**config.mk**
```make
export PLATFORM = asap7
export DESIGN_NAME = ippcsge_link_sup
export DESIGN_NICKNAME = d
export VERILOG_FILES = /design/src/rtl/ippcsge_link_sup.sv
export SDC_FILE = /design/constraint.sdc
export NUM_CORES = 1
export LEC_CHECK = 0
export BUFFER_PORTS_ARGS = -buffer_cell BUFx3_ASAP7_75t_R
export CORE_MARGIN = 1.2
export CORE_UTILIZATION = 63
export CORNER = TC
export DETAILED_ROUTE_END_ITERATION = 10
export GPL_TIMING_DRIVEN = 0
export PLACE_DENSITY = 0.95
export SLEW_MARGIN = 30
export SYNTH_ARGS = -nofsm -noshare
export SYNTH_HDL_FRONTEND = slang
export SYNTH_SLANG_ARGS = --single-unit
```
**constraint.sdc**
```tcl
# times in ps, capacitances in fF
create_clock -name rxclk -period 1220 [get_ports rxclk]
set_input_delay 244 -clock rxclk [delete_from_list [all_inputs] [get_ports rxclk]]
set_output_delay 244 -clock rxclk [all_outputs]
set_load 3 [all_outputs]
```
**src/rtl/ippcsge_link_sup.sv**
```systemverilog
// ippcsge_link_sup: debounces PCS sync/xmit/rudi into a qualified link_up and restarts autoneg on timeout
module ippcsge_link_sup #(
  parameter logic [15:0] UP_DLY = 16'd1000,
  parameter logic [15:0] DN_DLY = 16'd8,
  parameter logic [19:0] RESTART_TO = 20'd600000,
  parameter logic [3:0] RESTART_PW = 4'd4,
  parameter int CNT_W = 16
) (
  input  logic             rxclk,
  input  logic             rst,
  input  logic             en,
  input  logic             sync,
  input  logic [1:0]       xmit,
  input  logic [1:0]       rudi,
  input  logic             clr_cnt,
  output logic             an_restart,
  output logic             link_up,
  output logic             link_chg,
  output logic [2:0]       link_state,
  output logic [CNT_W-1:0] flap_cnt,
  output logic [CNT_W-1:0] restart_cnt
);
  typedef enum logic [2:0] {
    DOWN = 3'd0, WAIT_AN = 3'd1, QUALIFY = 3'd2, UP = 3'd3, HOLD = 3'd4, RESTART = 3'd5
  } state_t;
  localparam logic [19:0] UP_LAST = 20'(UP_DLY - 16'd1);
  localparam logic [19:0] DN_LAST = 20'(DN_DLY - 16'd2);
  localparam logic [19:0] TO_LAST = RESTART_TO - 20'd1;
  localparam logic [19:0] PW_LAST = 20'(RESTART_PW - 4'd1);
  state_t state_q, state_d;
  logic [19:0] timer_q, timer_d;
  logic an_restart_q, an_restart_d, link_up_q, link_up_d, link_chg_q, link_chg_d;
  logic [CNT_W-1:0] flap_cnt_q, flap_cnt_d, restart_cnt_q, restart_cnt_d;
  logic good, flap_inc, restart_inc;
  assign good = sync & (xmit == 2'd2) & (rudi != 2'b11);
  always_comb begin
    state_d = state_q;
    timer_d = '0;
    flap_inc = 1'b0;
    if (!en) state_d = DOWN;
    else case (state_q)
      DOWN: state_d = WAIT_AN;
      WAIT_AN: if (good) state_d = QUALIFY;
               else if (timer_q == TO_LAST) state_d = RESTART;
               else timer_d = timer_q + 20'd1;
      RESTART: if (timer_q == PW_LAST) state_d = WAIT_AN;
               else timer_d = timer_q + 20'd1;
      QUALIFY: if (!good) state_d = WAIT_AN;
               else if (timer_q == UP_LAST) state_d = UP;
               else timer_d = timer_q + 20'd1;
      UP: if (!good) begin
            state_d = (DN_DLY == 16'd1) ? WAIT_AN : HOLD;
            flap_inc = (DN_DLY == 16'd1);
          end
      HOLD: if (good) state_d = UP;
            else if (timer_q == DN_LAST || DN_DLY == 16'd1) begin
              state_d = WAIT_AN;
              flap_inc = 1'b1;
            end else timer_d = timer_q + 20'd1;
      default: state_d = DOWN;
    endcase
    restart_inc = (state_d == RESTART) && (state_q != RESTART);
    an_restart_d = state_d == RESTART;
    link_up_d = (state_d == UP) || (state_d == HOLD);
    link_chg_d = link_up_d ^ link_up_q;
    flap_cnt_d = clr_cnt ? CNT_W'(flap_inc) : flap_cnt_q + CNT_W'(flap_inc & ~&flap_cnt_q);
    restart_cnt_d = clr_cnt ? CNT_W'(restart_inc) : restart_cnt_q + CNT_W'(restart_inc & ~&restart_cnt_q);
  end
  always_ff @(posedge rxclk or posedge rst) begin
    if (rst) begin
      state_q <= DOWN;
      timer_q <= '0;
      an_restart_q <= 1'b0;
      link_up_q <= 1'b0;
      link_chg_q <= 1'b0;
      flap_cnt_q <= '0;
      restart_cnt_q <= '0;
    end else begin
      state_q <= state_d;
      timer_q <= timer_d;
      an_restart_q <= an_restart_d;
      link_up_q <= link_up_d;
      link_chg_q <= link_chg_d;
      flap_cnt_q <= flap_cnt_d;
      restart_cnt_q <= restart_cnt_d;
    end
  end
  assign an_restart = an_restart_q;
  assign link_up = link_up_q;
  assign link_chg = link_chg_q;
  assign link_state = state_q;
  assign flap_cnt = flap_cnt_q;
  assign restart_cnt = restart_cnt_q;
endmodule

```
**asap7_excerpts/config.mk**
```make
# Excerpt of asap7/config.mk
# A value set with ?= is a default, which the design's own settings replace.
export DONT_USE_CELLS          = *x1p*_ASAP7* *xp*_ASAP7*
export DONT_USE_CELLS          += SDF* ICG*
export IO_PLACER_H             ?= M4
export IO_PLACER_V             ?= M5
export MIN_ROUTING_LAYER       ?= M2
export MIN_CLK_ROUTING_LAYER   ?= M4
export MAX_ROUTING_LAYER       ?= M7
```
**asap7_excerpts/tech.lef**
```lef
# Excerpt of asap7/lef/asap7_tech_1x_201209.lef
LAYER M2
  TYPE ROUTING ;
  DIRECTION HORIZONTAL ;
  WIDTH 0.018 ;
  PITCH 0.045 0.036 ;
END M2
LAYER M3
  TYPE ROUTING ;
  DIRECTION VERTICAL ;
  PITCH 0.036 ;
  WIDTH 0.018 ;
END M3
LAYER M4
  TYPE ROUTING ;
  DIRECTION HORIZONTAL ;
  PITCH 0.048 ;
  WIDTH 0.024 ;
END M4
LAYER M5
  TYPE ROUTING ;
  DIRECTION VERTICAL ;
  PITCH 0.048 ;
  WIDTH 0.024 ;
END M5
LAYER M6
  TYPE ROUTING ;
  DIRECTION HORIZONTAL ;
  PITCH 0.064 ;
  WIDTH 0.032 ;
END M6
LAYER M7
  TYPE ROUTING ;
  DIRECTION VERTICAL ;
  PITCH 0.064 ;
  WIDTH 0.032 ;
  TYPE ROUTING ;
  DIRECTION VERTICAL ;
END M7
# Excerpt of asap7/lef/asap7sc7p5t_28_R_1x_220121a.lef
SITE asap7sc7p5t
  CLASS CORE ;
  SIZE 0.054 BY 0.270 ;
END asap7sc7p5t
```
**asap7_excerpts/setRC.tcl**
```tcl
# Excerpt of asap7/setRC.tcl
# kohm/um and fF/um, for estimates until the routed wires are extracted.
set_layer_rc -layer M2 -resistance 4.62311E-02 -capacitance 1.84542E-01
set_layer_rc -layer M3 -resistance 3.63251E-02 -capacitance 1.53955E-01
set_layer_rc -layer M4 -resistance 2.03083E-02 -capacitance 1.89434E-01
set_layer_rc -layer M5 -resistance 1.93005E-02 -capacitance 1.71593E-01
set_layer_rc -layer M6 -resistance 1.18619E-02 -capacitance 1.76146E-01
set_layer_rc -layer M7 -resistance 1.25311E-02 -capacitance 1.47030E-01
set_wire_rc -signal -resistance 3.23151E-02 -capacitance 1.73323E-01
set_wire_rc -clock -resistance 5.13971E-02 -capacitance 1.44549E-01
```
**asap7_excerpts/cells.lib**
```liberty
/* Parts of the Liberty data used for synthesis and timing (excerpt, values as in the source). It
   holds, for a selection of cell families, the type with the most total area after synthesis. Some
   cells of the worst setup path after synthesis are included. Delay tables are given for some arcs
   of that path, cut to the rows and columns near its slews and loads. Of an arc's conditions, only
   those that set its delay on the path are kept. All files have the units and conditions of the
   first. Everything else is left out. */
/* asap7/lib/NLDM/asap7sc7p5t_INVBUF_RVT_TT_nldm_220122.lib.gz */
library (asap7sc7p5t_INVBUF_RVT_TT_nldm_211120) {
  delay_model : table_lookup;
  capacitive_load_unit (1,ff);
  leakage_power_unit : "1pW";
  time_unit : "1ps";
  voltage_unit : "1V";
  input_threshold_pct_fall : 50;
  input_threshold_pct_rise : 50;
  nom_temperature : 25;
  nom_voltage : 0.7;
  output_threshold_pct_fall : 50;
  output_threshold_pct_rise : 50;
  slew_lower_threshold_pct_fall : 10;
  slew_lower_threshold_pct_rise : 10;
  slew_upper_threshold_pct_fall : 90;
  slew_upper_threshold_pct_rise : 90;
  operating_conditions (PVT_0P7V_25C) {
    process : 1;
    temperature : 25;
    voltage : 0.7;
  }
  cell (INVx1_ASAP7_75t_R) {
    area : 0.04374;
    leakage_power () {
      value : 51.1588;
    }
    pin (Y) {
      direction : output;
      function : "!A";
    }
    pin (A) {
      direction : input;
      capacitance : 0.619928;
    }
  }
}
/* asap7/lib/NLDM/asap7sc7p5t_OA_RVT_TT_nldm_211120.lib.gz */
library (asap7sc7p5t_OA_RVT_TT_nldm_211120) {
  lu_table_template (delay_template_7x7_x1) {
    variable_1 : input_net_transition;
    variable_2 : total_output_net_capacitance;
  }
  cell (OA211x2_ASAP7_75t_R) {
    area : 0.11664;
    pin (Y) {
      direction : output;
      function : "(A1 * B * C) + (A2 * B * C)";
      timing () {
        related_pin : "B";
        timing_sense : positive_unate;
        timing_type : combinational;
        when : "(A1 * A2 * C)";
        cell_fall (delay_template_7x7_x1) {
          index_1 ("10, 20");
          index_2 ("1.44, 2.88, 5.76");
          values ( \
            "36.8354, 40.8781, 47.2683", \
            "40.1358, 44.159, 50.5925" \
          );
        }
      }
    }
    pin (A1) {
      direction : input;
      capacitance : 0.488092;
    }
    pin (A2) {
      direction : input;
      capacitance : 0.516908;
    }
    pin (B) {
      direction : input;
      capacitance : 0.393812;
    }
    pin (C) {
      direction : input;
      capacitance : 0.404454;
    }
  }
}
/* asap7/lib/NLDM/asap7sc7p5t_SEQ_RVT_TT_nldm_220123.lib */
library (asap7sc7p5t_SEQ_RVT_TT_nldm_220123) {
  cell (DFFASRHQNx1_ASAP7_75t_R) {
    area : 0.37908;
    leakage_power () {
      value : 288.555;
    }
    pin (QN) {
      direction : output;
      function : "IQN";
    }
    pin (CLK) {
      direction : input;
      capacitance : 0.462899;
    }
    pin (D) {
      direction : input;
      capacitance : 0.561679;
    }
    pin (RESETN) {
      direction : input;
      capacitance : 0.73979;
    }
    pin (SETN) {
      direction : input;
      capacitance : 1.07945;
    }
    ff (IQN,IQNN) {
      clear : "!SETN";
      clocked_on : "CLK";
      next_state : "!D";
      preset : "!RESETN";
    }
  }
}
/* asap7/lib/NLDM/asap7sc7p5t_SIMPLE_RVT_TT_nldm_211120.lib.gz */
library (asap7sc7p5t_SIMPLE_RVT_TT_nldm_211120) {
  lu_table_template (delay_template_7x7_x1) {
    variable_1 : input_net_transition;
    variable_2 : total_output_net_capacitance;
  }
  cell (AND2x2_ASAP7_75t_R) {
    area : 0.08748;
    pin (Y) {
      direction : output;
      function : "(A * B)";
      timing () {
        related_pin : "A";
        timing_sense : positive_unate;
        timing_type : combinational;
        cell_fall (delay_template_7x7_x1) {
          index_1 ("5, 10");
          index_2 ("1.44, 2.88");
          values ( \
            "19.9919, 23.1239", \
            "21.725, 24.9537" \
          );
        }
      }
    }
    pin (A) {
      direction : input;
      capacitance : 0.483326;
    }
    pin (B) {
      direction : input;
      capacitance : 0.526322;
    }
  }
  cell (AND3x1_ASAP7_75t_R) {
    area : 0.08748;
    leakage_power () {
      value : 100.76;
    }
    pin (Y) {
      direction : output;
      function : "(A * B * C)";
      timing () {
        related_pin : "C";
        timing_sense : positive_unate;
        timing_type : combinational;
        cell_fall (delay_template_7x7_x1) {
          index_1 ("10, 20, 40");
          index_2 ("1.44, 2.88, 5.76");
          values ( \
            "19.7513, 24.6789, 34.1354", \
            "23.1757, 28.1149, 37.596", \
            "28.7748, 33.8401, 43.3522" \
          );
        }
      }
    }
    pin (A) {
      direction : input;
      capacitance : 0.589755;
    }
    pin (B) {
      direction : input;
      capacitance : 0.553015;
    }
    pin (C) {
      direction : input;
      capacitance : 0.55229;
    }
  }
  cell (NAND2x1_ASAP7_75t_R) {
    area : 0.08748;
    leakage_power () {
      value : 91.2355;
    }
    pin (Y) {
      direction : output;
      function : "(!A) + (!B)";
    }
    pin (A) {
      direction : input;
      capacitance : 0.990183;
    }
    pin (B) {
      direction : input;
      capacitance : 0.990331;
    }
  }
  cell (OR2x2_ASAP7_75t_R) {
    area : 0.08748;
    pin (Y) {
      direction : output;
      function : "(A) + (B)";
      timing () {
        related_pin : "B";
        timing_sense : positive_unate;
        timing_type : combinational;
        cell_fall (delay_template_7x7_x1) {
          index_1 ("20, 40, 80");
          index_2 ("1.44, 2.88, 5.76");
          values ( \
            "27.3217, 30.7461, 36.4453", \
            "33.2661, 36.7419, 42.4701", \
            "41.655, 45.286, 51.1951" \
          );
        }
      }
    }
    pin (A) {
      direction : input;
      capacitance : 0.506717;
    }
    pin (B) {
      direction : input;
      capacitance : 0.520764;
    }
  }
  cell (OR4x1_ASAP7_75t_R) {
    area : 0.10206;
    leakage_power () {
      value : 88.8269;
    }
    pin (Y) {
      direction : output;
      function : "(A) + (B) + (C) + (D)";
      timing () {
        related_pin : "C";
        timing_sense : positive_unate;
        timing_type : combinational;
        cell_fall (delay_template_7x7_x1) {
          index_1 ("20, 40");
          index_2 ("0.72, 1.44, 2.88");
          values ( \
            "39.0437, 43.1296, 49.7185", \
            "42.902, 46.9748, 53.553" \
          );
        }
      }
      timing () {
        related_pin : "D";
        timing_sense : positive_unate;
        timing_type : combinational;
        cell_fall (delay_template_7x7_x1) {
          index_1 ("10, 20, 40");
          index_2 ("1.44, 2.88, 5.76");
          values ( \
            "41.7428, 48.3407, 59.393", \
            "43.6281, 50.2253, 61.2706", \
            "47.0284, 53.5922, 64.6341" \
          );
        }
      }
    }
    pin (A) {
      direction : input;
      capacitance : 0.596175;
    }
    pin (B) {
      direction : input;
      capacitance : 0.551855;
    }
    pin (C) {
      direction : input;
      capacitance : 0.547777;
    }
    pin (D) {
      direction : input;
      capacitance : 0.567232;
    }
  }
}
```
## Use of the excerpt's cells after synthesis

Instances and area:

| cell type | number | total area (um^2) |
|---|---|---|
| DFFASRHQNx1 | 58 | 21.987 |
| AND3x1 | 36 | 3.149 |
| NAND2x1 | 25 | 2.187 |
| INVx1 | 47 | 2.056 |
| OR4x1 | 19 | 1.939 |
| OR2x2 | 16 | 1.400 |
| AND2x2 | 13 | 1.137 |
| OA211x2 | 7 | 0.816 |
| types not in the excerpt (26) | 136 | 15.513 |
| total | 357 | 50.184 |

## Slew, load and delay along the worst setup path after synthesis

OpenSTA, ideal clock, no wires.

| start of the path | value |
|---|---|
| path kind | input -> register |
| input arrival | 244.0 ps |

Arc by arc:

| cell type | pins | edges | input slew (ps) | fanout | output load (fF) | cell delay (ps) | output arrival (ps) |
|---|---|---|---|---|---|---|---|
| AND2x2 | A -> Y | fall -> fall | 0.0 | 3 | 2.15 | 19.8 | 263.8 |
| AND3x1 | C -> Y | fall -> fall | 12.3 | 7 | 3.65 | 28.0 | 291.8 |
| OR4x1 | C -> Y | fall -> fall | 27.2 | 3 | 2.37 | 48.8 | 340.5 |
| OR4x1 | D -> Y | fall -> fall | 25.4 | 5 | 3.45 | 53.3 | 393.9 |
| OR4x1 | D -> Y | fall -> fall | 32.4 | 3 | 2.75 | 51.7 | 445.6 |
| OR2x2 | B -> Y | fall -> fall | 28.1 | 2 | 1.35 | 29.5 | 475.1 |
| OA211x2 | B -> Y | fall -> fall | 11.3 | 1 | 0.56 | 34.8 | 509.9 |

| at the end point | value |
|---|---|
| arrival time | 509.9 ps |
| data required time | 1211.5 ps |
| setup slack | 701.6 ps |

==> results.md <==
- Post-detailed-routing wire length: 993 µm
- M4 Wirelength: 135 µm
- Number of buffers and inverters on the critical path: 1
- Violation count after the first detailed-route iteration: 87
- Most repeated library cell on the critical path: OR4x1_ASAP7_75t_R
- Transition time at the pin with the least slew margin: 84.6 ps
- Normalized max-slew margin: 73.6%
- Number of nets with antenna violations after detailed routing: 0
- Number of buffers on the longest clock path: 2
- Distinct cell type count after synthesis: 34
- Leakage component of the power: 48.3 nW
- Vert. Die Dim: 11.3 µm
- Final core utilization: 78.9%
- Run status: complete, no violations
- Setup repair after global routing missed its margin: no
- Top Ports: 47
- Worst setup path class: input port to register
- Critical path data arrival time: 546 ps
- Max-slew violation count: 0
- Peak supply drop: 0.416 mV
- Reg clk slew, reported paths: 32 ps
- Number of endpoints failing setup at the final stage: 0
- Worst-skew pair later-pin latency: 63 ps
- Cell area after technology mapping: 50.2 µm²
- Final Hold Violating Endpoints: 0
- Cell type with the largest total area after synthesis: DFFASRHQNx1_ASAP7_75t_R
- Post-synth ARST share: 100%
- Largest net degree at the start of global routing: 32
- Fraction of synthesized cell area in xor and xnor cells: 3.83%
- Main combinational cell family by area after synthesis: simple AND/OR/NAND/NOR gates
- H-tree Lvls: 3
- Average instance area after synthesis: 0.141 µm²
- Die X-Extent: 11.3 µm
- Overflow left after global routing: 0
- Antenna diode count: 0
- Vias in the first global route: 3,524
- Max-cap viol count: 0
- Fraction of final layout cells sized beyond drive strength 1: 29.0%
- Residual DRC count: 0
- Routed length per instance: 1.84 µm
- Via count: 3,882
- 1st-pass router iterations: 2
- Cell at the root of the clock tree: BUFx2_ASAP7_75t_R
- Core region area: 76.5 µm²
- # resized after CTS: 0
- Final critical path time including I/O delays and setup: 490 ps
- Sequential fraction of the synthesis area: 43.8%
- Longest individual stage delay on the worst path: 58 ps
- Total global routing track utilization: 9.86%
- Element type at the critical path end: register
- Max Clock Freq: 2040 MHz
- Wire length on M3: 507 µm
- CTS tree: done
- Sinks on Clock Net: 58
- Area growth from synthesis to layout: 20.3%
- Std-Cell Rows: 32
- Compound-cell area share of the yosys netlist: 13.6%
- YS warnings: 1
- Area share of the largest cell type after synthesis: 43.8%
- Worst-case clock skew: 6.39 ps
- Adder and majority gate portion of the synthesized area: 0%
- Sum of negative setup slack: 0 ps
- M2 wire length: 313 µm
- Final clock period utilization by the worst path: 40.2%
- Number of port buffers: 45
- Flip-flop and latch count after synthesis: 58
- Cell Pwr Density: 1310 nW/µm²
- Net count of the finished layout: 480
- Hold-fix buffers at CTS: 0
- Library cell contributing the largest single delay on the critical path: OR4x1_ASAP7_75t_R
- Crit Path Max Fanout: 7
- Kind of start point of the critical path: input port
- Starting density of the core: 65.6%
- Routed via count divided by cell count: 7.19
- Hold Path Class: register to register
- Final HPWL from detailed placement: 762 µm
- Leading cell types by total area after synthesis: DFFASRHQNx1_ASAP7_75t_R 44%, AND3x1_ASAP7_75t_R 6.3%, NAND2x1_ASAP7_75t_R 4.4%
- GPL Wtd Cong: 0.578
- Critical path, cell by cell: BUFx3, AND2x2, AND3x1, OR4x1, OR4x1, OR4x1, OR2x2, OA211x2
- Cell type group with the largest total delay on the critical path: simple AND/OR/NAND/NOR gates
- Final non-filler cell total: 540
- Number of clock buffers inserted by TritonCTS: 9
- Total placed cells including tap cells: 524
- Main synth FF type: DFFASRHQNx1_ASAP7_75t_R
- Most used cells in the layout excluding fill and tap cells: 58 x DFFASRHQNx1_ASAP7_75t_R, 58 x TIEHIx1_ASAP7_75t_R, 46 x INVx1_ASAP7_75t_R, 46 x BUFx3_ASAP7_75t_R, 36 x AND3x1_ASAP7_75t_R
- Wire length of the first global-routing pass: 1650 µm
- Basic-gate share of the synthesized area counting and, or, nand and nor cells: 32.5%
- Worst endpoint required time: 1276 ps
- Area of the die: 128 µm²
- Number of instances in the synthesized netlist: 357
- Number of setup buffers added after CTS: 0
-- area by class of cell --
cell class / count / area, µm²
buffer: 14 / 1.04
clock buffer: 13 / 1.28
clock inverter: 3 / 0.248
fill: 343 / 16.2
inverter: 47 / 2.08
multi-input combinational: 237 / 25.1
sequential: 58 / 22.0
tap: 64 / 1.87
tie: 58 / 2.54
timing repair buffer: 46 / 4.26
-- registers in the layout, summed over array words and instances (netlist names) --
name and cells:
link_state 3, link_up 1, an_restart 1, link_chg 1, restart_cnt 16, timer_q 20
flap_cnt 16
-- logic make-up after synthesis --
logic type / Yosys count
buf+inv: 61
simple gates: 170
flops: 58
compound gates: 55
xor+xnor: 12
other cells: 1
-- stage by stage --
step                      hold WS (ps)  setup slack (ps)  cell area [µm²]  total power, W
final                             60.2               730             60.4       0.0000792
after global routing              62.9               730             60.4       0.0000817
after CTS                         61.0               733             60.4       0.0000791
after detailed placement          62.4               668             58.8       0.0000406
after global placement            62.5               669             58.5       0.0000401
after floorplan                   59.4               702             52.7       0.0000385
-- cell usage after synthesis (3+ instances only) --
| cell type | number |
|---|---|
| XOR2x2_ASAP7_75t_R | 4 |
| INVx1_ASAP7_75t_R | 47 |
| AOI211x1_ASAP7_75t_R | 4 |
| AO221x1_ASAP7_75t_R | 3 |
| OR5x1_ASAP7_75t_R | 12 |
| OR3x1_ASAP7_75t_R | 21 |
| AND5x1_ASAP7_75t_R | 3 |
| OAI21x1_ASAP7_75t_R | 10 |
| AND4x1_ASAP7_75t_R | 7 |
| AND2x2_ASAP7_75t_R | 13 |
| NAND2x1_ASAP7_75t_R | 25 |
| NOR2x1_ASAP7_75t_R | 9 |
| XNOR2x2_ASAP7_75t_R | 8 |
| AND3x1_ASAP7_75t_R | 36 |
| OR4x1_ASAP7_75t_R | 19 |
| OA21x2_ASAP7_75t_R | 9 |
| NOR3x1_ASAP7_75t_R | 4 |
| OR2x2_ASAP7_75t_R | 16 |
| DFFASRHQNx1_ASAP7_75t_R | 58 |
| NAND3x1_ASAP7_75t_R | 4 |
| BUFx2_ASAP7_75t_R | 13 |
| OA211x2_ASAP7_75t_R | 7 |
| AOI21x1_ASAP7_75t_R | 9 |
| AO21x1_ASAP7_75t_R | 5 |
-- metal layers --
metal | track usage, % | vias to the layer above | share of wire [%]
M2 | 21.5 | 2072 | 32
M7 | 0 | - | 0
M5 | 3.41 | 0 | 3.6
M3 | 20.7 | 343 | 51
M6 | 0 | 0 | 0
M4 | 2.46 | 42 | 14
M1 | - | 1425 | -
-- where the power goes --
part	switching, W	internal, W
Clock	0.0000214	0.0000182
Combinational	0.00000579	0.00000271
Sequential	0.000000317	0.0000308
-- final timing paths --
path                       cells past startpoint             from               to  slack, ps
max                                            8          xmit[1]     flap_cnt[14]        730
min                                            1  restart_cnt[15]  restart_cnt[15]         60
max reg2reg                                    7       timer_q[0]      timer_q[19]        776
min reg2reg                                    1  restart_cnt[15]  restart_cnt[15]         60
max in group asynchronous                      3              rst         link_chg        954
min in group asynchronous                      2              rst      flap_cnt[4]        190
(Power assumes the default switching activity.)
